## config.mk

```make
export PLATFORM = ihp-sg13g2
export DESIGN_NAME = set_mode_controller
export DESIGN_NICKNAME = d
export VERILOG_FILES = /design/src/rtl/clock_pkg.sv /design/src/rtl/field_incrementer.sv /design/src/rtl/set_mode_controller.sv
export SDC_FILE = /design/constraint.sdc
export NUM_CORES = 1
export LEC_CHECK = 0
export BUFFER_PORTS_ARGS = -buffer_cell sg13g2_buf_4
export CAP_MARGIN = 10
export CORE_AREA = 18 18 120 123
export CTS_CLUSTER_DIAMETER = 50
export DETAILED_ROUTE_END_ITERATION = 12
export DIE_AREA = 0 0 138 141
export MAX_ROUTING_LAYER = Metal4
export PLACE_DENSITY = 0.66
export SYNTH_ARGS = -nofsm -noshare
export SYNTH_HDL_FRONTEND = slang
export SYNTH_HIERARCHICAL = 1
export SYNTH_SLANG_ARGS = --single-unit
```

## constraint.sdc

```tcl
create_clock -name Clk -period 2.3 [get_ports Clk]
set_input_delay 0.345 -clock Clk [delete_from_list [all_inputs] [get_ports Clk]]
set_output_delay 0.345 -clock Clk [all_outputs]
set_load 0.005 [all_outputs]
```

## src/rtl/clock_pkg.sv

```systemverilog
// Shared definitions for the alarm-clock front panel: mode and cursor codes,
// and the bit layout of the time/alarm words.
package clock_pkg;

  // Mode encoding doubles as the S display-select code; bit 1 means "alarm selected".
  typedef enum logic [1:0] {
    MODE_RUN    = 2'b00,
    MODE_SET_T  = 2'b01,
    MODE_VIEW_A = 2'b10,
    MODE_SET_A  = 2'b11
  } mode_e;

  // Field cursor codes as driven on CW.
  typedef enum logic [1:0] {
    CW_NONE = 2'b00,
    CW_MIN  = 2'b01,
    CW_HOUR = 2'b10,
    CW_DAY  = 2'b11
  } cw_e;

  // Bit positions within the 15-bit time word (and low 15 bits of the alarm word).
  localparam int MIN_U_LSB    = 0;
  localparam int MIN_U_MSB    = 3;
  localparam int MIN_T_LSB    = 4;
  localparam int MIN_T_MSB    = 6;
  localparam int HOUR_LSB     = 7;
  localparam int HOUR_MSB     = 11;
  localparam int DAY_LSB      = 12;
  localparam int DAY_MSB      = 14;
  localparam int ALARM_EN_BIT = 15;

  // Mode sequence followed on each mode button press.
  function automatic mode_e next_mode(input mode_e m);
    case (m)
      MODE_RUN:    return MODE_SET_T;
      MODE_SET_T:  return MODE_VIEW_A;
      MODE_VIEW_A: return MODE_SET_A;
      MODE_SET_A:  return MODE_RUN;
      default:     return MODE_RUN;
    endcase
  endfunction

  // Cursor rotation minutes -> hours -> day -> minutes.
  function automatic cw_e next_cursor(input cw_e c);
    case (c)
      CW_MIN:  return CW_HOUR;
      CW_HOUR: return CW_DAY;
      CW_DAY:  return CW_MIN;
      default: return CW_MIN;
    endcase
  endfunction

  // Both edit modes have bit 0 set.
  function automatic logic is_edit_mode(input mode_e m);
    return m[0];
  endfunction

endpackage

```

## src/rtl/field_incrementer.sv

```systemverilog
// Combinational single-field increment of a time word. Only the selected
// field changes, with no carry into neighbouring fields; out-of-range fields
// restart at zero.
module field_incrementer
  import clock_pkg::*;
(
  input  logic [14:0] value_in,
  input  logic [1:0]  field,
  output logic [14:0] value_out
);

  logic [3:0] min_u_s;
  logic [2:0] min_t_s;
  logic [4:0] hour_s;
  logic [2:0] day_s;

  assign min_u_s = value_in[MIN_U_MSB:MIN_U_LSB];
  assign min_t_s = value_in[MIN_T_MSB:MIN_T_LSB];
  assign hour_s  = value_in[HOUR_MSB:HOUR_LSB];
  assign day_s   = value_in[DAY_MSB:DAY_LSB];

  // Rebuild the word with just the selected field advanced and wrapped.
  always_comb begin
    value_out = value_in;
    case (field)
      2'b01: begin
        if ((min_t_s > 3'd5) || (min_u_s > 4'd9)) begin
          value_out[MIN_T_MSB:MIN_T_LSB] = 3'd0;
          value_out[MIN_U_MSB:MIN_U_LSB] = 4'd0;
        end else if (min_u_s == 4'd9) begin
          value_out[MIN_U_MSB:MIN_U_LSB] = 4'd0;
          value_out[MIN_T_MSB:MIN_T_LSB] = (min_t_s == 3'd5) ? 3'd0 : (min_t_s + 3'd1);
        end else begin
          value_out[MIN_U_MSB:MIN_U_LSB] = min_u_s + 4'd1;
        end
      end
      2'b10: begin
        if (hour_s >= 5'd23) begin
          value_out[HOUR_MSB:HOUR_LSB] = 5'd0;
        end else begin
          value_out[HOUR_MSB:HOUR_LSB] = hour_s + 5'd1;
        end
      end
      2'b11: begin
        if (day_s >= 3'd6) begin
          value_out[DAY_MSB:DAY_LSB] = 3'd0;
        end else begin
          value_out[DAY_MSB:DAY_LSB] = day_s + 3'd1;
        end
      end
      default: begin
        value_out = value_in;
      end
    endcase
  end

endmodule

```

## src/rtl/set_mode_controller.sv

```systemverilog
// Front-panel sequencer: turns button pulses into display mode / cursor
// selects, performs field edits and issues one-cycle register write strobes.
module set_mode_controller
  import clock_pkg::*;
#(
  parameter int TIMEOUT_TICKS = 10
) (
  input  logic        Clk,
  input  logic        Clr,
  input  logic        Tick,
  input  logic        BtnMode,
  input  logic        BtnNext,
  input  logic        BtnInc,
  input  logic        BtnAlarm,
  input  logic [14:0] CT,
  input  logic [15:0] ST,
  output logic [1:0]  S,
  output logic [1:0]  CW,
  output logic        TLoad,
  output logic [14:0] TData,
  output logic        ALoad,
  output logic [15:0] AData
);

  localparam int CNT_W = $clog2(TIMEOUT_TICKS + 1);

  mode_e       state_r, state_nx_s;
  cw_e         cw_r, cw_nx_s;
  logic [CNT_W-1:0] cnt_r, cnt_nx_s;
  logic        tload_r, tload_nx_s;
  logic        aload_r, aload_nx_s;
  logic [14:0] tdata_r, tdata_nx_s;
  logic [15:0] adata_r, adata_nx_s;
  logic [14:0] inc_in_s, inc_out_s;
  logic        any_btn_s;
  logic        timeout_s;

  // Alarm modes edit ST, time modes edit CT; one incrementer serves both.
  assign inc_in_s = state_r[1] ? ST[14:0] : CT;

  field_incrementer u_inc (
    .value_in  (inc_in_s),
    .field     (cw_r),
    .value_out (inc_out_s)
  );

  assign any_btn_s = BtnMode | BtnNext | BtnInc | BtnAlarm;
  // A button in the terminal Tick cycle suppresses the fallback.
  assign timeout_s = Tick && (state_r != MODE_RUN) && !any_btn_s &&
                     (cnt_r == CNT_W'(TIMEOUT_TICKS - 1));

  // Next-state, cursor, strobe and timeout-counter decisions in button priority order.
  always_comb begin
    state_nx_s = state_r;
    cw_nx_s    = cw_r;
    tload_nx_s = 1'b0;
    aload_nx_s = 1'b0;
    tdata_nx_s = tdata_r;
    adata_nx_s = adata_r;
    if (BtnMode) begin
      state_nx_s = next_mode(state_r);
      if (is_edit_mode(next_mode(state_r))) begin
        cw_nx_s = CW_MIN;
      end else begin
        cw_nx_s = CW_NONE;
      end
    end else if (BtnNext) begin
      if (is_edit_mode(state_r)) begin
        cw_nx_s = next_cursor(cw_r);
      end else begin
        cw_nx_s = cw_r;
      end
    end else if (BtnInc) begin
      case (state_r)
        MODE_SET_T: begin
          tload_nx_s = 1'b1;
          tdata_nx_s = inc_out_s;
        end
        MODE_SET_A: begin
          aload_nx_s = 1'b1;
          adata_nx_s = {ST[ALARM_EN_BIT], inc_out_s};
        end
        default: begin
          tload_nx_s = 1'b0;
        end
      endcase
    end else if (BtnAlarm) begin
      if (!is_edit_mode(state_r)) begin
        aload_nx_s = 1'b1;
        adata_nx_s = ST ^ 16'h8000;
      end else begin
        aload_nx_s = 1'b0;
      end
    end else if (timeout_s) begin
      state_nx_s = MODE_RUN;
      cw_nx_s    = CW_NONE;
    end else begin
      state_nx_s = state_r;
    end

    if (any_btn_s || (state_nx_s != state_r)) begin
      cnt_nx_s = '0;
    end else if (Tick && (state_r != MODE_RUN)) begin
      cnt_nx_s = cnt_r + CNT_W'(1);
    end else begin
      cnt_nx_s = cnt_r;
    end
  end

  // State, cursor, counter and output registers; reset aborts any pending strobe.
  always_ff @(posedge Clk or negedge Clr) begin
    if (!Clr) begin
      state_r <= MODE_RUN;
      cw_r    <= CW_NONE;
      cnt_r   <= '0;
      tload_r <= 1'b0;
      aload_r <= 1'b0;
      tdata_r <= 15'd0;
      adata_r <= 16'd0;
    end else begin
      state_r <= state_nx_s;
      cw_r    <= cw_nx_s;
      cnt_r   <= cnt_nx_s;
      tload_r <= tload_nx_s;
      aload_r <= aload_nx_s;
      tdata_r <= tdata_nx_s;
      adata_r <= adata_nx_s;
    end
  end

  assign S     = state_r;
  assign CW    = cw_r;
  assign TLoad = tload_r;
  assign TData = tdata_r;
  assign ALoad = aload_r;
  assign AData = adata_r;

endmodule

```

## ihp-sg13g2_excerpts/config.mk

```make
# Excerpt of ihp-sg13g2/config.mk
# The design's config.mk overrides what is set with ?=.
export DONT_USE_CELLS += \
sg13g2_lgcp_1 \
sg13g2_sighold \
sg13g2_slgcp_1 \
sg13g2_dfrbp_2
export CORE_MARGIN ?= 17.5
export PLACE_DENSITY ?= 0.65
export MIN_ROUTING_LAYER    ?= Metal2
export MAX_ROUTING_LAYER    ?= Metal5
```

## ihp-sg13g2_excerpts/tech.lef

```lef
# Excerpt of ihp-sg13g2/lef/sg13g2_tech.lef
LAYER Metal2
  TYPE ROUTING ;
  DIRECTION VERTICAL ;
  PITCH 0.48 ;
  WIDTH 0.20 ;
END Metal2
LAYER Metal3
  TYPE ROUTING ;
  DIRECTION HORIZONTAL ;
  PITCH 0.42 ;
  WIDTH 0.20 ;
END Metal3
LAYER Metal4
  TYPE ROUTING ;
  DIRECTION VERTICAL ;
  PITCH 0.48 ;
  WIDTH 0.20 ;
END Metal4
LAYER Metal5
  TYPE ROUTING ;
  DIRECTION HORIZONTAL ;
  PITCH 0.42 ;
  WIDTH 0.20 ;
END Metal5
# Excerpt of ihp-sg13g2/lef/sg13g2_stdcell.lef
SITE CoreSite
  CLASS CORE ;
  SIZE 0.48 BY 3.78 ;
END CoreSite
```

## ihp-sg13g2_excerpts/setRC.tcl

```tcl
# Excerpt of ihp-sg13g2/setRC.tcl
# Resistance in kohm and capacitance in pF, per um of wire. Final timing uses extracted values instead.
set_layer_rc -layer Metal2 -resistance 2.53519E-03 -capacitance 1.69121E-04
set_layer_rc -layer Metal3 -resistance 1.54329E-03 -capacitance 1.82832E-04
set_layer_rc -layer Metal4 -resistance 6.31424E-04 -capacitance 1.66454E-04
set_layer_rc -layer Metal5 -resistance 6.84051E-04 -capacitance 8.57431E-05
set_wire_rc -signal -resistance 2.07259E-03 -capacitance 1.73072E-04
set_wire_rc -clock -resistance 2.48603E-03 -capacitance 1.44812E-04
```

## ihp-sg13g2_excerpts/cells.lib

```liberty
/* Parts of the Liberty data used for synthesis and timing (excerpt, values as in the source). It
   holds, for a selection of cell families, the type with the most total area after synthesis of the
   first run. Some cells of the worst setup path after layout of the first run are included. Delay
   tables are given for some arcs of that path. Everything else is left out. */
/* ihp-sg13g2/lib/sg13g2_stdcell_typ_1p20V_25C.lib */
library (sg13g2_stdcell_typ_1p20V_25C) {
  delay_model : table_lookup;
  capacitive_load_unit (1,pf);
  leakage_power_unit : "1pW";
  time_unit : "1ns";
  voltage_unit : "1V";
  nom_temperature : 25;
  nom_voltage : 1.2;
  operating_conditions (sg13g2_stdcell_typ_1p20V_25C) {
    process : 1;
    temperature : 25;
    voltage : 1.2;
  }
  lu_table_template (TIMING_DELAY_7x7ds1) {
    variable_1 : input_net_transition;
    variable_2 : total_output_net_capacitance;
  }
  cell (sg13g2_buf_1) {
    area : 7.2576;
    pin (X) {
      direction : "output";
      function : "A";
      max_capacitance : 0.3;
      timing () {
        related_pin : "A";
        timing_sense : positive_unate;
        timing_type : combinational;
        cell_rise (TIMING_DELAY_7x7ds1) {
          index_1 ("0.0186, 0.0966, 0.174, 0.3294, 0.6408, 1.263, 2.5074");
          index_2 ("0.001, 0.0234, 0.039, 0.0648, 0.108, 0.18, 0.3");
          values ( \
            "0.0497009, 0.115315, 0.158891, 0.230819, 0.350969, 0.551218, 0.884669", \
            "0.0829743, 0.149228, 0.192875, 0.26469, 0.385024, 0.585176, 0.91895", \
            "0.103788, 0.170779, 0.214343, 0.286279, 0.406452, 0.606907, 0.940268", \
            "0.132908, 0.202704, 0.246186, 0.317797, 0.437829, 0.63809, 0.971759", \
            "0.172056, 0.249008, 0.292117, 0.363637, 0.483223, 0.683356, 1.01661", \
            "0.224761, 0.315172, 0.358203, 0.429152, 0.5489, 0.747993, 1.08054", \
            "0.295565, 0.406667, 0.45348, 0.525325, 0.64542, 0.845755, 1.1786" \
          );
        }
      }
    }
    pin (A) {
      direction : "input";
      capacitance : 0.00226339;
      rise_capacitance : 0.00229273;
      fall_capacitance : 0.00223405;
    }
  }
  cell (sg13g2_dfrbpq_1) {
    area : 48.9888;
    cell_leakage_power : 510.516;
    pin (Q) {
      direction : "output";
      function : "IQ";
      max_capacitance : 0.3;
    }
    pin (CLK) {
      direction : "input";
      capacitance : 0.00276968;
      rise_capacitance : 0.00296935;
      fall_capacitance : 0.00253673;
    }
    pin (D) {
      direction : "input";
      capacitance : 0.00141962;
      rise_capacitance : 0.00140953;
      fall_capacitance : 0.00142972;
    }
    pin (RESET_B) {
      direction : "input";
      capacitance : 0.00508666;
      rise_capacitance : 0.00509659;
      fall_capacitance : 0.00507838;
    }
    ff (IQ,IQN) {
      clear : "RESET_B'";
      clocked_on : "CLK";
      next_state : "D";
    }
  }
  cell (sg13g2_mux2_1) {
    area : 18.144;
    cell_leakage_power : 246.339;
    pin (X) {
      direction : "output";
      function : "(!S*A0)+(S*A1)";
      max_capacitance : 0.3;
      timing () {
        related_pin : "A1";
        timing_sense : positive_unate;
        timing_type : combinational;
        cell_rise (TIMING_DELAY_7x7ds1) {
          index_1 ("0.0186, 0.0966, 0.174, 0.3294, 0.6408, 1.263, 2.5074");
          index_2 ("0.001, 0.0234, 0.039, 0.0648, 0.108, 0.18, 0.3");
          values ( \
            "0.0739772, 0.147182, 0.190821, 0.262339, 0.381917, 0.58114, 0.91278", \
            "0.10688, 0.181721, 0.225516, 0.297168, 0.416751, 0.61599, 0.948034", \
            "0.128941, 0.206308, 0.25024, 0.32202, 0.441679, 0.640791, 0.972701", \
            "0.160148, 0.242939, 0.28699, 0.358847, 0.478802, 0.678058, 1.00997", \
            "0.203497, 0.297555, 0.341776, 0.413615, 0.533619, 0.732956, 1.0646", \
            "0.258935, 0.371554, 0.417337, 0.490087, 0.608886, 0.808814, 1.13903", \
            "0.327581, 0.465905, 0.518083, 0.59248, 0.712915, 0.912528, 1.24421" \
          );
        }
      }
    }
    pin (A0) {
      direction : "input";
      capacitance : 0.00278055;
      rise_capacitance : 0.00282301;
      fall_capacitance : 0.00273808;
    }
    pin (A1) {
      direction : "input";
      capacitance : 0.00288461;
      rise_capacitance : 0.0029269;
      fall_capacitance : 0.00284232;
    }
    pin (S) {
      direction : "input";
      capacitance : 0.00505031;
      rise_capacitance : 0.00509659;
      fall_capacitance : 0.00500403;
    }
  }
  cell (sg13g2_nand2b_1) {
    area : 9.072;
    pin (Y) {
      direction : "output";
      function : "!(!A_N*B)";
      max_capacitance : 0.3;
      timing () {
        related_pin : "A_N";
        timing_sense : positive_unate;
        timing_type : combinational;
        cell_rise (TIMING_DELAY_7x7ds1) {
          index_1 ("0.0186, 0.0966, 0.174, 0.3294, 0.6408, 1.263, 2.5074");
          index_2 ("0.001, 0.0234, 0.039, 0.0648, 0.108, 0.18, 0.3");
          values ( \
            "0.0520899, 0.117563, 0.161084, 0.23316, 0.35317, 0.5536, 0.887144", \
            "0.0854411, 0.151485, 0.195193, 0.267197, 0.387421, 0.587662, 0.921631", \
            "0.106475, 0.173123, 0.216762, 0.288729, 0.409, 0.609352, 0.943071", \
            "0.136113, 0.205001, 0.248552, 0.320037, 0.440378, 0.640785, 0.97438", \
            "0.176159, 0.251246, 0.294552, 0.365985, 0.48575, 0.68581, 1.01954", \
            "0.230913, 0.318409, 0.361631, 0.432675, 0.552261, 0.75204, 1.08467", \
            "0.301708, 0.409804, 0.456663, 0.529058, 0.649462, 0.848381, 1.18183" \
          );
        }
      }
    }
    pin (A_N) {
      direction : "input";
      capacitance : 0.00224218;
      rise_capacitance : 0.0022721;
      fall_capacitance : 0.00221226;
    }
    pin (B) {
      direction : "input";
      capacitance : 0.00302537;
      rise_capacitance : 0.00314371;
      fall_capacitance : 0.00290704;
    }
  }
  cell (sg13g2_o21ai_1) {
    area : 9.072;
    cell_leakage_power : 126.64;
    pin (Y) {
      direction : "output";
      function : "!((A1+A2)*B1)";
      max_capacitance : 0.3;
    }
    pin (A1) {
      direction : "input";
      capacitance : 0.00337155;
      rise_capacitance : 0.00346418;
      fall_capacitance : 0.00327892;
    }
    pin (A2) {
      direction : "input";
      capacitance : 0.0033406;
      rise_capacitance : 0.00352754;
      fall_capacitance : 0.00315366;
    }
    pin (B1) {
      direction : "input";
      capacitance : 0.00320963;
      rise_capacitance : 0.00329962;
      fall_capacitance : 0.00311964;
    }
  }
}
```

## After elaboration in Yosys (flattened, before gate mapping)

Index checks and enable logic that the tools add are counted.

- Memories: 0
- Register bits: 41
- Bits of input ports: 38
- Logic and storage cells: 92
- RAM bits: 0
- Output and inout bits: 37
- Memory bits (read-only): 0
- Bits in latches: 0

- $mul: 0
- Bitwise logic cells: 6
- Divide/modulo/power cells: 0
- Shifts and indexed selects: 0
- $lt $le $gt $ge: 4
- Equality and inequality tests: 15
- Add/sub/neg operators: 5
- Reductions and logical operators: 14
- Multiplexer cells: 41

Operator list:

| operator | count |
|---|---|
| $mux 16 | 4 |
| $mux 2 | 11 |
| $mux 15 | 1 |
| $mux 7 | 2 |
| $mux 1 | 12 |
| $mux 3 | 4 |
| $mux 4 | 3 |
| $mux 5 | 2 |
| $add 4x1->4 const B | 2 |
| $eq 2x2->1 const B | 4 |
| $eq 4x4->1 const B | 2 |
| $pmux 2 s4 | 1 |
| $reduce_and 4->1 | 2 |
| $add 3x1->3 const B | 2 |
| $ne 3x3->1 const B | 2 |
| $reduce_bool 2->1 | 3 |
| $add 5x1->5 const B | 1 |
| $ge 5x5->1 const B | 1 |
| $reduce_and 5->1 | 1 |
| $eq 2x1->1 const B | 2 |
| $gt 4x4->1 const B | 1 |
| $pmux 2 s2 | 1 |
| $eq 3x3->1 const B | 1 |
| $ge 3x3->1 const B | 1 |
| other kinds (12) | 19 |

## Logic depth before layout (Yosys ltp)

Gate-level depths: netlist of the first run.

- Word-level depth: 14
- Gate-level depth with buffers: 9
- Mapped depth without buffers: 7

## Hierarchy

Netlist of the first run, hierarchy kept.

By module, submodules not included:

| module | cells an instance | seq. area each (um^2) | times used | area each (um^2) |
|---|---|---|---|---|
| set_mode_controller | 159 | 2008.5 | 1 | 3750.3 |
| field_incrementer | 75 | 0.0 | 1 | 693.0 |

## Worst setup path after synthesis of the first run

OpenSTA, ideal clock, no wires.

- Kind: reg2reg
- Start: reg state_r[1], in the netlist S[1]
- End: reg adata_r[5], in the netlist AData[5]
- Required time: 2182 ps
- Setup slack: 837 ps
- Buffers on the path: 2
- Setup time: 118 ps
- Arrival: 1345 ps
- Stages on the path, launching flop included: 9
- Period minus slack after synthesis: 1463 ps
- Cell sequence: dfrbpq_1 > buf_2 > buf_1 > mux2_1 > nand4_1 > or4_1 > o21ai_1 > mux2_1 > mux2_1

- Word-level cells in the longest chain between the ends: 8
- Elaborated cells on any way between the ends: 16
- Those cells by class: add/sub (1); order compare (2); eq/ne (4); mux (7); reduce/logical (2)

Ends and longest elaborated chain:

| element | RTL line | source |
|---|---|---|
| from (decl) | set_mode_controller.sv:27 | `mode_e state_r, state_nx_s;` |
| from (signal assigned) | set_mode_controller.sv:121 | `state_r <= state_nx_s;` |
| $mux 15 * | set_mode_controller.sv:39 | `assign inc_in_s = state_r[1] ? ST[14:0] : CT;` |
| net inc_in_s[4] | set_mode_controller.sv:34 | `logic [14:0] inc_in_s, inc_out_s;` |
| $add 3x1->3 or $eq 3x3->1 (tied branches) | field_incrementer.sv:32 | `value_out[MIN_T_MSB:MIN_T_LSB] = (min_t_s == 3'd5) ? 3'd0 : (min_t_s + 3'd1);` |
| $mux 3 | field_incrementer.sv:32 |  |
| $mux 3 | field_incrementer.sv:30 | `end else if (min_u_s == 4'd9) begin` |
| $mux 7 * | field_incrementer.sv:27 | `if ((min_t_s > 3'd5) \|\| (min_u_s > 4'd9)) begin` |
| $mux 7 * | field_incrementer.sv:25 | `case (field)` |
| net inc_out_s[5] | set_mode_controller.sv:34 |  |
| $mux 16 * | set_mode_controller.sv:74 | `case (state_r)` |
| $mux 16 * | set_mode_controller.sv:73 | `end else if (BtnInc) begin` |
| to (signal assigned) | set_mode_controller.sv:127 | `adata_r <= adata_nx_s;` |
| to (decl) | set_mode_controller.sv:33 | `logic [15:0] adata_r, adata_nx_s;` |

Mark *: on every way through the listed nets, which the timed path passes. The rest lies on a longest branch. The select of a mux whose other input is x is not followed.
A chain may end at the register's enable or synchronous reset.

## Final worst setup path of the first run

- Start: reg state_r[1], in the netlist S[1]
- End: reg adata_r[14], in the netlist AData[14]

- Word-level cells in the longest chain between the ends: 6
- Elaborated cells on any way between the ends: 10
- Those cells by class: add/sub (1); order compare (1); eq/ne (2); mux (5); reduce/logical (1)

Ends and longest elaborated chain:

| element | RTL line | source |
|---|---|---|
| $mux 15 * | set_mode_controller.sv:39 |  |
| net inc_in_s[12] | set_mode_controller.sv:34 |  |
| $add 3x1->3 or $ge 3x3->1 (tied branches) | field_incrementer.sv:48, field_incrementer.sv:45 |  |
| $mux 3 * | field_incrementer.sv:45 | `if (day_s >= 3'd6) begin` |
| $mux 3 * | field_incrementer.sv:25 |  |
| net inc_out_s[14] | set_mode_controller.sv:34 |  |
| $mux 16 * | set_mode_controller.sv:74 |  |
| $mux 16 * | set_mode_controller.sv:73 |  |

Marked as above.

## The excerpt's cells in the synthesized netlist of the first run

Cells by type:

| cell type | count | area of all instances (um^2) |
|---|---|---|
| dfrbpq_1 | 41 | 2008.5 |
| mux2_1 | 64 | 1161.2 |
| o21ai_1 | 27 | 244.9 |
| nand2b_1 | 6 | 54.4 |
| buf_1 | 3 | 21.8 |
| other types (26) | 93 | 952.4 |
| total | 234 | 4443.4 |

## Worst setup path after layout of the first run, arc by arc

Loads are pin plus wire capacitance. Wire resistance can move a delay away from a plain table lookup.

- Kind: reg2reg
- Launch clock arrival: 0.2246 ns

Arc by arc:

| cell type | arc | edges | wire delay to the input (ns) | slew at the input (ns) | load capacitance (pF) | cell delay (ns) | output arrival (ns) |
|---|---|---|---|---|---|---|---|
| dfrbpq_1 | CLK->Q | rise->rise | 0.0000 | 0.0452 | 0.0242 | 0.2366 | 0.4613 |
| buf_1 | A->X | rise->rise | 0.0002 | 0.1041 | 0.0270 | 0.1612 | 0.6227 |
| buf_1 | A->X | rise->rise | 0.0004 | 0.1163 | 0.0328 | 0.1808 | 0.8039 |
| buf_1 | A->X | rise->rise | 0.0003 | 0.1395 | 0.0325 | 0.1863 | 0.9904 |
| mux2_1 | S->X | rise->rise | 0.0004 | 0.1383 | 0.0157 | 0.1720 | 1.1629 |
| nand3_1 | C->Y | rise->fall | 0.0001 | 0.0774 | 0.0097 | 0.1306 | 1.2936 |
| nor3_1 | C->Y | fall->rise | 0.0000 | 0.1188 | 0.0034 | 0.1072 | 1.4009 |
| nand2b_1 | A_N->Y | rise->rise | 0.0000 | 0.0956 | 0.0087 | 0.1077 | 1.5086 |
| mux2_1 | A1->X | rise->rise | 0.0001 | 0.0518 | 0.0043 | 0.0987 | 1.6074 |
| mux2_1 | A1->X | rise->rise | 0.0000 | 0.0368 | 0.0026 | 0.0869 | 1.6944 |

- Arrival: 1.6944 ns
- Required time: 2.4162 ns
- Setup slack: 0.7218 ns

==> results of run 1 <==
kinds of logic after synthesis:
kind of cell	Yosys count	synth area share, %
AOI/OAI and AO/OA	43	9.06
buffers and inverters	21	5.31
DFF	41	45.2
and+or+nand+nor	60	12.7
muxes	64	26.1
xor gates and xnor gates	5	1.63
synth_stat cells:
library cell	number
mux2_1	64
dfrbpq_1	41
o21ai_1	27
nand2_1	14
inv_1	12
a21oi_1	11
nand2b_1	6
nor2_1	6
nand3_1	5
buf_8	4
nor2b_1	4
nor3_1	4
xnor2_1	4
a22oi_1	3
and2_1	3
buf_1	3
nor4_1	3
or4_1	3
a21o_1	2
nand4_1	2
nor2_2	2
nor2b_2	2
and2_2	1
and3_1	1
buf_16	1
buf_2	1
nand2_2	1
nand3b_1	1
nor3_2	1
or2_1	1
xor2_1	1
area by class of cell:
cell class | instances | area (um^2)
inverters | 12 | 65.3
fillers | 588 | 4720
clock buffers | 9 | 131
multi-input cells | 172 | 2200
clock inverters | 7 | 38.1
flip-flops and latches | 41 | 2010
repair buffers | 94 | 1220
where the power goes:
part	internal [W]	switching, W
combinational	0.000586	0.000354
sequential	0.00134	0.000105
clock	0.000153	0.000173
flip-flops by register name (all words and copies together), names as in the netlist:
name / cells
CW: 2
TLoad: 1
cnt_r: 4
ALoad: 1
S: 2
TData: 15
AData: 16
final timing paths:
| kind | end | start | slack (ns) | depth (start not counted) |
|---|---|---|---|---|
| max in group asynchronous | AData[2] | Clr | 1.44 | 3 |
| worst min register to register | TData[6] | TData[6] | 0.32 | 1 |
| min in group asynchronous | TData[4] | Clr | 0.33 | 1 |
| worst max-delay path | AData[14] | S[1] | 0.72 | 9 |
| worst min-delay path | CW[1] | BtnNext | 0.31 | 3 |
| worst max register to register | AData[14] | S[1] | 0.72 | 9 |
worst max-delay path: stages, from the launching register on:
cell      delay [ns]
dfrbpq_1        0.24
buf_1           0.16
buf_1           0.18
buf_1           0.19
mux2_1          0.17
nand3_1         0.13
nor3_1          0.11
nand2b_1        0.11
mux2_1          0.10
mux2_1          0.09
metal layers:
metal / track usage, % / part of all wire [%] / vias to the layer above / routed length, um
Metal3: 9.88 / 43 / 24 / 3940
Metal5: - / 0 / - / 0
Metal4: 0 / 1.2 / 0 / 107
Metal2: 17.6 / 56 / 910 / 5100
Metal1: - / - / 1062 / -
stage by stage:
step,hold slack [ns],std cells
2_1_floorplan,0.292,234
3_3_place_gp,0.308,319
3_5_place_dp,0.312,319
4_1_cts,0.296,335
5_1_grt,0.305,335
6_report,0.305,335
==> qor.txt, run 1 <==
Register bit total from synthesis: 41
Leak: 332 nW
ANT cells: 0
Final Cell Area: 0.00566 mm^2
Seq/Total Area, Yosys: 45.2%
Avg Vias per Cell: 5.96
Pre-CTS WS: 0.735 ns
Period minus WS final: 1.58 ns
Nets: 368
Routed WL per cell: 27.3 um
CTS max path bufs: 2
H-tree levels: 3
Fin. Hold Viols: 0
Synth area leaders: dfrbpq_1 45%, mux2_1 26%, o21ai_1 5.5%, nand2_1 2.3%, a21oi_1 2.2%
CTS buffer count: 9
Fmax: 0.634 GHz
Worst setup SP type: flip-flop
Via count: 1996
Period utilization: 68.6%
Max-cap violations: 0
Commonest non-fill, non-tap cell in the layout: buf_4
Well Taps: 0
Status: complete, no violations
Initial Util: 42.8%
Share of layout cells above drive strength 1: 27.5%
CP Data Required Time: 2.42 ns
Post-Route Setup TNS: 0 ns
Post-CTS setup buffers: 0
Clock transition at path regs: 0.05 ns
Synth Instances: 234
Pwr Density: 479 mW/mm^2
Worst slew pin tran: 0.245 ns
Rows: 27
Hold Path Class: input pin to flip-flop
Final worst setup slack: 0.722 ns
Worst-path maximum fanout: 6
Final wirelength: 9150 um
Distinct cells, synth: 31
Total iterations of the first detailed-routing run: 4
Util after Layout: 54.5%
Slew HR: 90.2%
Drc violations: 0
Share of the synthesized area in the top cell type: 45.2%
First-pass GRT wire length: 14400 um
1st-iter DRT viols: 160
CTS tree: done
Core Box Area: 0.0104 mm^2
RSZ-0062 raised after global routing: false
Syn nets: 272
Die area: 0.0195 mm^2
Clock insertion delay at the later pin of the skew report: 0.23 ns
CP arrival: 1.69 ns
VDD IR max: 3940 uV
Clk_skew: 0.00378 ns
Post-synthesis average cell area: 19.0 um^2
Vias in the first global route: 2135
Mapped cell area: 0.00444 mm^2
Port buffer count: 74
Largest net degree at the start of global routing: 9
IO Pins: 75
GRT overflow: 0
Final setup fails: 0
Die H: 141 um
Die width: 138 um
ANT nets after route: 0
Placed inst area: 0.00550 mm^2
Yosys Warn Count: 4
Initial antenna violation count: 0
Gpl congestion: 0.630
Most frequent cells in the layout: 83 x buf_4, 64 x mux2_1, 41 x dfrbpq_1, 27 x o21ai_1, 19 x inv_1
Max-fanout violation count: 0
Final total power: 0.00271 W
Leading area contributor after synthesis: dfrbpq_1
Final HPWL DP: 7500 um
CTS root buf: buf_4
Tot GR Track Use: 9.25%
Clk sinks: 41
Area grow syn2layout: 27.5%
CP Capture Type: flip-flop
CP Class: flip-flop to flip-flop
Post-CTS Resized: 0
Count of pins over their slew limit: 0
Hold buffers post-CTS: 0
(Power assumes the default switching activity.)
==> inputs of run 2 (changes only) <==
- PLACE_DENSITY: 0.66 -> 0.69
- clock period: 2.3 -> 1.25 ns (I/O delays scaled with it)
==> run 2 against run 1 <==
Effect of this change:
- sequential cell count unchanged
- worst hold slack lost 0.16 ns
- the run now ends with setup timing unresolved
- cell area rose by 6.0%
- sequential power grew 85%
- combinational power is 100% higher
- count of clock-buffer cells in the layout stayed put
- utilization is 3.3 points higher
- clock power is 81% higher
- critical path type unchanged
- wire length increased by 3.2%
- register-to-register slack worse by 0.77 ns
- global-route usage increased by 0.14 points
==> qor.txt, run 2 (synthesized netlist as in run 1, its figures left out) <==
Avg Vias per Cell: 5.76
Slew HR: 90.0%
Max-cap violations: 0
ANT cells: 0
CP Class: flip-flop to flip-flop
Top Layer Used: Metal4
CTS tree: done
CTS buffer count: 9
ANT nets after route: 0
VDD IR max: 7420 uV
Port buffer count: 74
CTS max path bufs: 2
Core Box Area: 0.0104 mm^2
Drc violations: 0
Leak: 317 nW
Largest net degree at the start of global routing: 9
Die area: 0.0195 mm^2
Total iterations of the first detailed-routing run: 4
Final total power: 0.00515 W
Area grow syn2layout: 35.1%
Worst-path maximum fanout: 6
Final setup fails: 11
Nets: 405
H-tree levels: 3
Count of pins over their slew limit: 0
Clk sinks: 41
Fillers: 565
Fmax: 0.772 GHz
DR WL Metal3: 3930 um
Period utilization: 104%
CP arrival: 1.41 ns
Rows: 27
RSZ-0062 raised after global routing: true
1st-iter DRT viols: 130
Via count: 2141
Most frequent cells in the layout: 86 x buf_4, 60 x mux2_1, 48 x buf_1, 40 x dfrbpq_1, 27 x o21ai_1
First-pass GRT wire length: 14600 um
CTS root buf: buf_4
CP Capture Type: flip-flop
Fin. Hold Viols: 0
Initial antenna violation count: 0
Die H: 141 um
Max FFs per register: 16
Commonest non-fill, non-tap cell in the layout: buf_4
Pwr Density: 858 mW/mm^2
Max-fanout violation count: 0
GRT overflow: 0
Final HPWL DP: 7720 um
Well Taps: 0
Hold buffers post-CTS: 0
FF/Latch Area: 0.00201 mm^2
Routed WL per cell: 25.4 um
Placed Cells incl. Taps: 353
Initial Util: 42.8%
Post-Route Setup TNS: -0.224 ns
WL Metal2: 5260 um
Failing checks: setup timing
Area of the multi-input gates: 0.00222 mm^2
Final worst setup slack: -0.0457 ns
Clock insertion delay at the later pin of the skew report: 0.23 ns
Status: complete, but fails checks
Non-Filler Instances: 372
Tot GR Track Use: 9.39%
Die width: 138 um
Gpl congestion: 0.634
Worst slew pin tran: 0.250 ns
Register-to-register path setup slack: -0.05 ns
Period minus WS final: 1.30 ns
Share of layout cells above drive strength 1: 29.0%
CP Data Required Time: 1.37 ns
Worst setup SP type: flip-flop
Metal4 routed WL: 252 um
Clk_skew: 0.00607 ns
Hold Path Class: input pin to flip-flop
Final wirelength: 9440 um
Vias in the first global route: 2213
Clock transition at path regs: 0.05 ns
IO Pins: 75
==> run 2: changes by cell type in the layout (fill, tap and decap cells not counted), sizes merged <==
cell  before  now
buf      103  140
==> run 2: path summary, 6_finish.rpt <==
| kind | end | from | cells past startpoint |
|---|---|---|---|
| setup / recovery | AData[6] | S[1] | 8 |
| hold / removal | CW[1] | BtnNext | 3 |
| setup reg to reg | AData[6] | S[1] | 8 |
| hold reg to reg | AData[9] | AData[9] | 1 |
| max in group asynchronous | AData[9] | Clr | 2 |
| min in group asynchronous | TLoad | Clr | 1 |
==> run 2: critical path, cell delays in order (launching register included) <==
cell	delay (ns)
dfrbpq_2	0.23
mux2_2	0.21
o21ai_1	0.10
buf_2	0.12
nand2_2	0.05
or4_1	0.19
o21ai_1	0.07
mux2_1	0.12
mux2_1	0.09
==> run 2: routing by layer <==
layer / vias up / global-route usage (%)
Metal1: 1137 / -
Metal4: 0 / 0
Metal5: - / -
Metal3: 51 / 9.97
Metal2: 953 / 18.0
==> run 2: what timing repair did <==
action                     4_1_cts  5_1_grt
setup buffers                    3        0
setup endpoints to repair       25       27
pin swaps                        4        3
resized for setup                6        2
==> run 2: cell type report <==
class / instances / area share (%)
multi-input combinational: 172 / 37.1
sequential: 41 / 33.5
timing repair buffer: 131 / 25.6
clock buffer: 9 / 2.18
inverter: 12 / 1.09
clock inverter: 7 / 0.635
==> run 2: metrics by stage <==
| stage | setup WS (ns) | hold WS [ns] | cell area (um^2) | util [%] |
|---|---|---|---|---|
| 5_1_grt | -0.119 | 0.128 | 6000 | 57.8 |
| 4_1_cts | -0.0200 | 0.137 | 5990 | 57.7 |
| 2_1_floorplan | -0.0349 | 0.283 | 4470 | - |
| 3_5_place_dp | -0.0626 | 0.312 | 5780 | 55.6 |
| 6_report | -0.0457 | 0.146 | 6000 | 57.8 |
| 3_3_place_gp | -0.0300 | 0.308 | 5780 | 55.6 |
==> run 2: power by group <==
part / internal, W / switching (W)
Combinational: 0.00120 / 0.000684
Sequential: 0.00248 / 0.000202
Clock: 0.000281 / 0.000309
Total: 0.00396 / 0.00120
==> inputs of run 3 (changes only) <==
- ABC_AREA: default -> 1
- CORE_AREA: 18 18 120 123 -> 18 18 121 124
- DIE_AREA: 0 0 138 141 -> 0 0 139 142
==> run 3 against run 2 <==
Effect of this change:
- the run still ends with setup timing unresolved
- first-iteration DRC count rose by 53%
- clock skew rose by 0.0027 ns
- setup slack got worse by 0.078 ns
- critical path type unchanged
- critical endpoint is now AData[5]
==> qor.txt, run 3 <==
Status: complete, but fails checks
Failing checks: setup timing
Die area: 0.0197 mm^2
Synth cell count leaders: 60 x nand2_1, 54 x inv_1, 41 x dfrbpq_1
Count of pins over their slew limit: 0
Complex-gate fraction of the synthesized area: 12.6%
Share of the synthesized area in the top cell type: 44.0%
CTS max path bufs: 2
Well Taps: 0
Highest-delay cell along the critical path: dfrbpq_2
Hold buffers post-CTS: 0
Placed Cells incl. Taps: 451
Clock share of power: 12.1%
Register bit total from synthesis: 41
Area grow syn2layout: 43.7%
Non-Filler Instances: 483
Tot GR Track Use: 10.3%
WL Metal2: 5750 um
Final setup fails: 22
CP arrival: 1.47 ns
CP Class: flip-flop to flip-flop
Period utilization: 110%
Via count: 2571
Hold Path Class: input pin to flip-flop
Initial Util: 43.6%
Post-synthesis mux area share: 5.96%
Pwr Density: 741 mW/mm^2
Period minus WS final: 1.37 ns
Min Hold Slack: 0.142 ns
CP Capture Type: flip-flop
RSZ-0062 raised after global routing: true
Share of layout cells above drive strength 1: 34.8%
Core Box Area: 0.0105 mm^2
CTS tree: done
Avg Vias per Cell: 5.32
Cell Int Power: 0.00366 W
Post-synthesis average cell area: 13.7 um^2
Max-fanout violation count: 0
CP Data Required Time: 1.34 ns
Clock insertion delay at the later pin of the skew report: 0.24 ns
Initial antenna violation count: 0
Slowest cell delay on critical path: 0.24 ns
IO Pins: 75
Fillers: 570
Max FFs per register: 16
Buffer and inverter count on the worst path: 3
Metal4 routed WL: 534 um
Leading area contributor after synthesis: dfrbpq_1
Worst slew pin tran: 0.224 ns
Port buffer count: 74
CTS buffer count: 9
ANT nets after route: 0
ANT cells: 0
Combinational group share of total power: 35.6%
Final HPWL DP: 8210 um
Distinct cells, synth: 25
Clk_skew: 0.00879 ns
Drc violations: 0
Cell breakdown of the critical path: buf_8 -> nor2_2 -> a21oi_2 -> inv_2 -> nand2_2 -> buf_1 -> nor2_2 -> nand2_1 -> nor2_1 -> nor2_1 -> a21oi_2 -> nand2_1 -> o21ai_1 -> nand2_2 -> o21ai_1
Clk sinks: 41
Max-cap violations: 0
CTS root buf: buf_4
Reg power frac: 52.2%
Most used flip-flop cell after synthesis: dfrbpq_1
Fmax: 0.728 GHz
Yosys Warn Count: 4
Worst setup SP type: flip-flop
Most frequent cells in the layout: 83 x buf_4, 56 x inv_1, 53 x buf_1, 51 x nand2_1, 40 x dfrbpq_1
Gpl congestion: 0.632
Most frequent cell after synthesis: nand2_1
Die width: 139 um
Largest family of logic cells by synthesized area: simple AND/OR/NAND/NOR gates
Mapped cell area: 0.00457 mm^2
Syn nets: 371
Nets: 516
DR WL Metal3: 4490 um
Fin. Hold Viols: 0
Worst-path maximum fanout: 6
GRT overflow: 0
Psw: 0.00120 W
Rows: 27
XOR/XNOR Fraction of Synth Area: 1.27%
Die H: 142 um
Clock transition at path regs: 0.04 ns
Seq/Total Area, Yosys: 44.0%
Leak: 289 nW
Largest net degree at the start of global routing: 9
Final worst setup slack: -0.124 ns
Commonest non-fill, non-tap cell in the layout: buf_4
CP delay by family, top: simple AND/OR/NAND/NOR gates
Synth Instances: 333
Switching share of power: 24.7%
Util after Layout: 62.6%
H-tree levels: 3
Slew HR: 91.1%
Routed WL per cell: 22.3 um
Final wirelength: 10800 um
Synth area leaders: dfrbpq_1 44%, nand2_1 9.5%, o21ai_1 6.8%, inv_1 6.4%, nor2_1 6.4%
VDD IR max: 10300 uV
Vias in the first global route: 2589
Post-synthesis simple-gate area fraction: 25.1%
Total iterations of the first detailed-routing run: 4
1st-iter DRT viols: 199
First-pass GRT wire length: 16000 um
==> run 3: cell count changes in the layout (fill, tap and decap cells not counted), moves of 6 or more <==
cell | before | now
inv_1 | 19 | 56
nor2_1 | 6 | 27
a21oi_2 | 1 | 17
nand2_1 | 13 | 51
mux2_1 | 60 | 15
nor2_2 | 2 | 15
o21ai_1 | 27 | 34
buf_2 | 5 | 11
inv_2 | 0 | 7
nand2_2 | 2 | 15
==> run 3: cell type report <==
type	count	area, um^2	area share, %
Clock buffer	9	131	1.99
Sequential cell	41	2010	30.6
Multi-Input combinational cell	223	2270	34.5
Clock inverter	7	38.1	0.580
Inverter	57	328	5.00
Timing Repair Buffer	146	1790	27.3
==> run 3: worst register-to-register path, stage delays in order, from the launching register on <==
cell and delay (ns):
dfrbpq_2 0.24, buf_8 0.10, nor2_2 0.07, a21oi_2 0.05
inv_2 0.05, nand2_2 0.05, buf_1 0.08, nor2_2 0.08
nand2_1 0.07, nor2_1 0.07, nor2_1 0.06, a21oi_2 0.08
nand2_1 0.06, o21ai_1 0.06, nand2_2 0.07, o21ai_1 0.05
==> run 3: logic make-up (layout without fill, tap and decap cells) <==
kind of cell / count (synthesis) / in the layout
AND/OR/NAND/NOR: 141 / 141
multiplexers: 15 / 15
XOR/XNOR: 4 / 4
buffers and inverters: 69 / 219
flip-flops: 41 / 41
AO/OA/AOI/OAI: 63 / 63
==> run 3: power groups by stage <==
stage	Clock [W]	Sequential (W)	Combinational, W
3_3_place_gp	0	0.00256	0.00143
2_1_floorplan	0	0.00252	0.000630
6_report	0.000591	0.00254	0.00173
4_1_cts	0.000611	0.00255	0.00160
3_5_place_dp	0	0.00256	0.00145
5_1_grt	0.000670	0.00258	0.00190
==> run 3: layer usage <==
layer	GRT usage (%)	share of wire, %	up-vias
Metal1	-	-	1374
Metal2	18.9	53	1108
Metal3	11.1	42	89
Metal4	0.656	5.0	0
Metal5	-	0	-
==> run 3: repair_timing <==
| item | CTS | global route |
|---|---|---|
| setup buffers | 7 | 16 |
| pin swaps | 24 | 23 |
| endpoints found under the setup margin | 26 | 28 |
| resized for setup | 39 | 32 |
==> run 3: path summary, 6_finish.rpt <==
check                           from   endpoint  slack [ns]  depth (start not counted)
max                             S[1]   AData[5]       -0.12                         15
min                          BtnMode       S[1]        0.14                          3
max reg2reg                     S[1]   AData[5]       -0.12                         15
min reg2reg                AData[12]  AData[12]        0.30                          2
max in group asynchronous        Clr  AData[13]        0.70                          3
min in group asynchronous        Clr   cnt_r[2]        0.17                          1
==> run 3: through the flow <==
stage	area (um^2)	worst slack (ns)	total power, W	TNS (ns)
CTS	6310	-0.0606	0.00476	-0.326
finish	6560	-0.124	0.00487	-1.01
global placement	5880	-0.0958	0.00399	-0.412
floorplan	4570	-0.0132	0.00315	-0.0187
detailed placement	5880	-0.167	0.00401	-1.66
global route	6560	-0.223	0.00515	-3.47
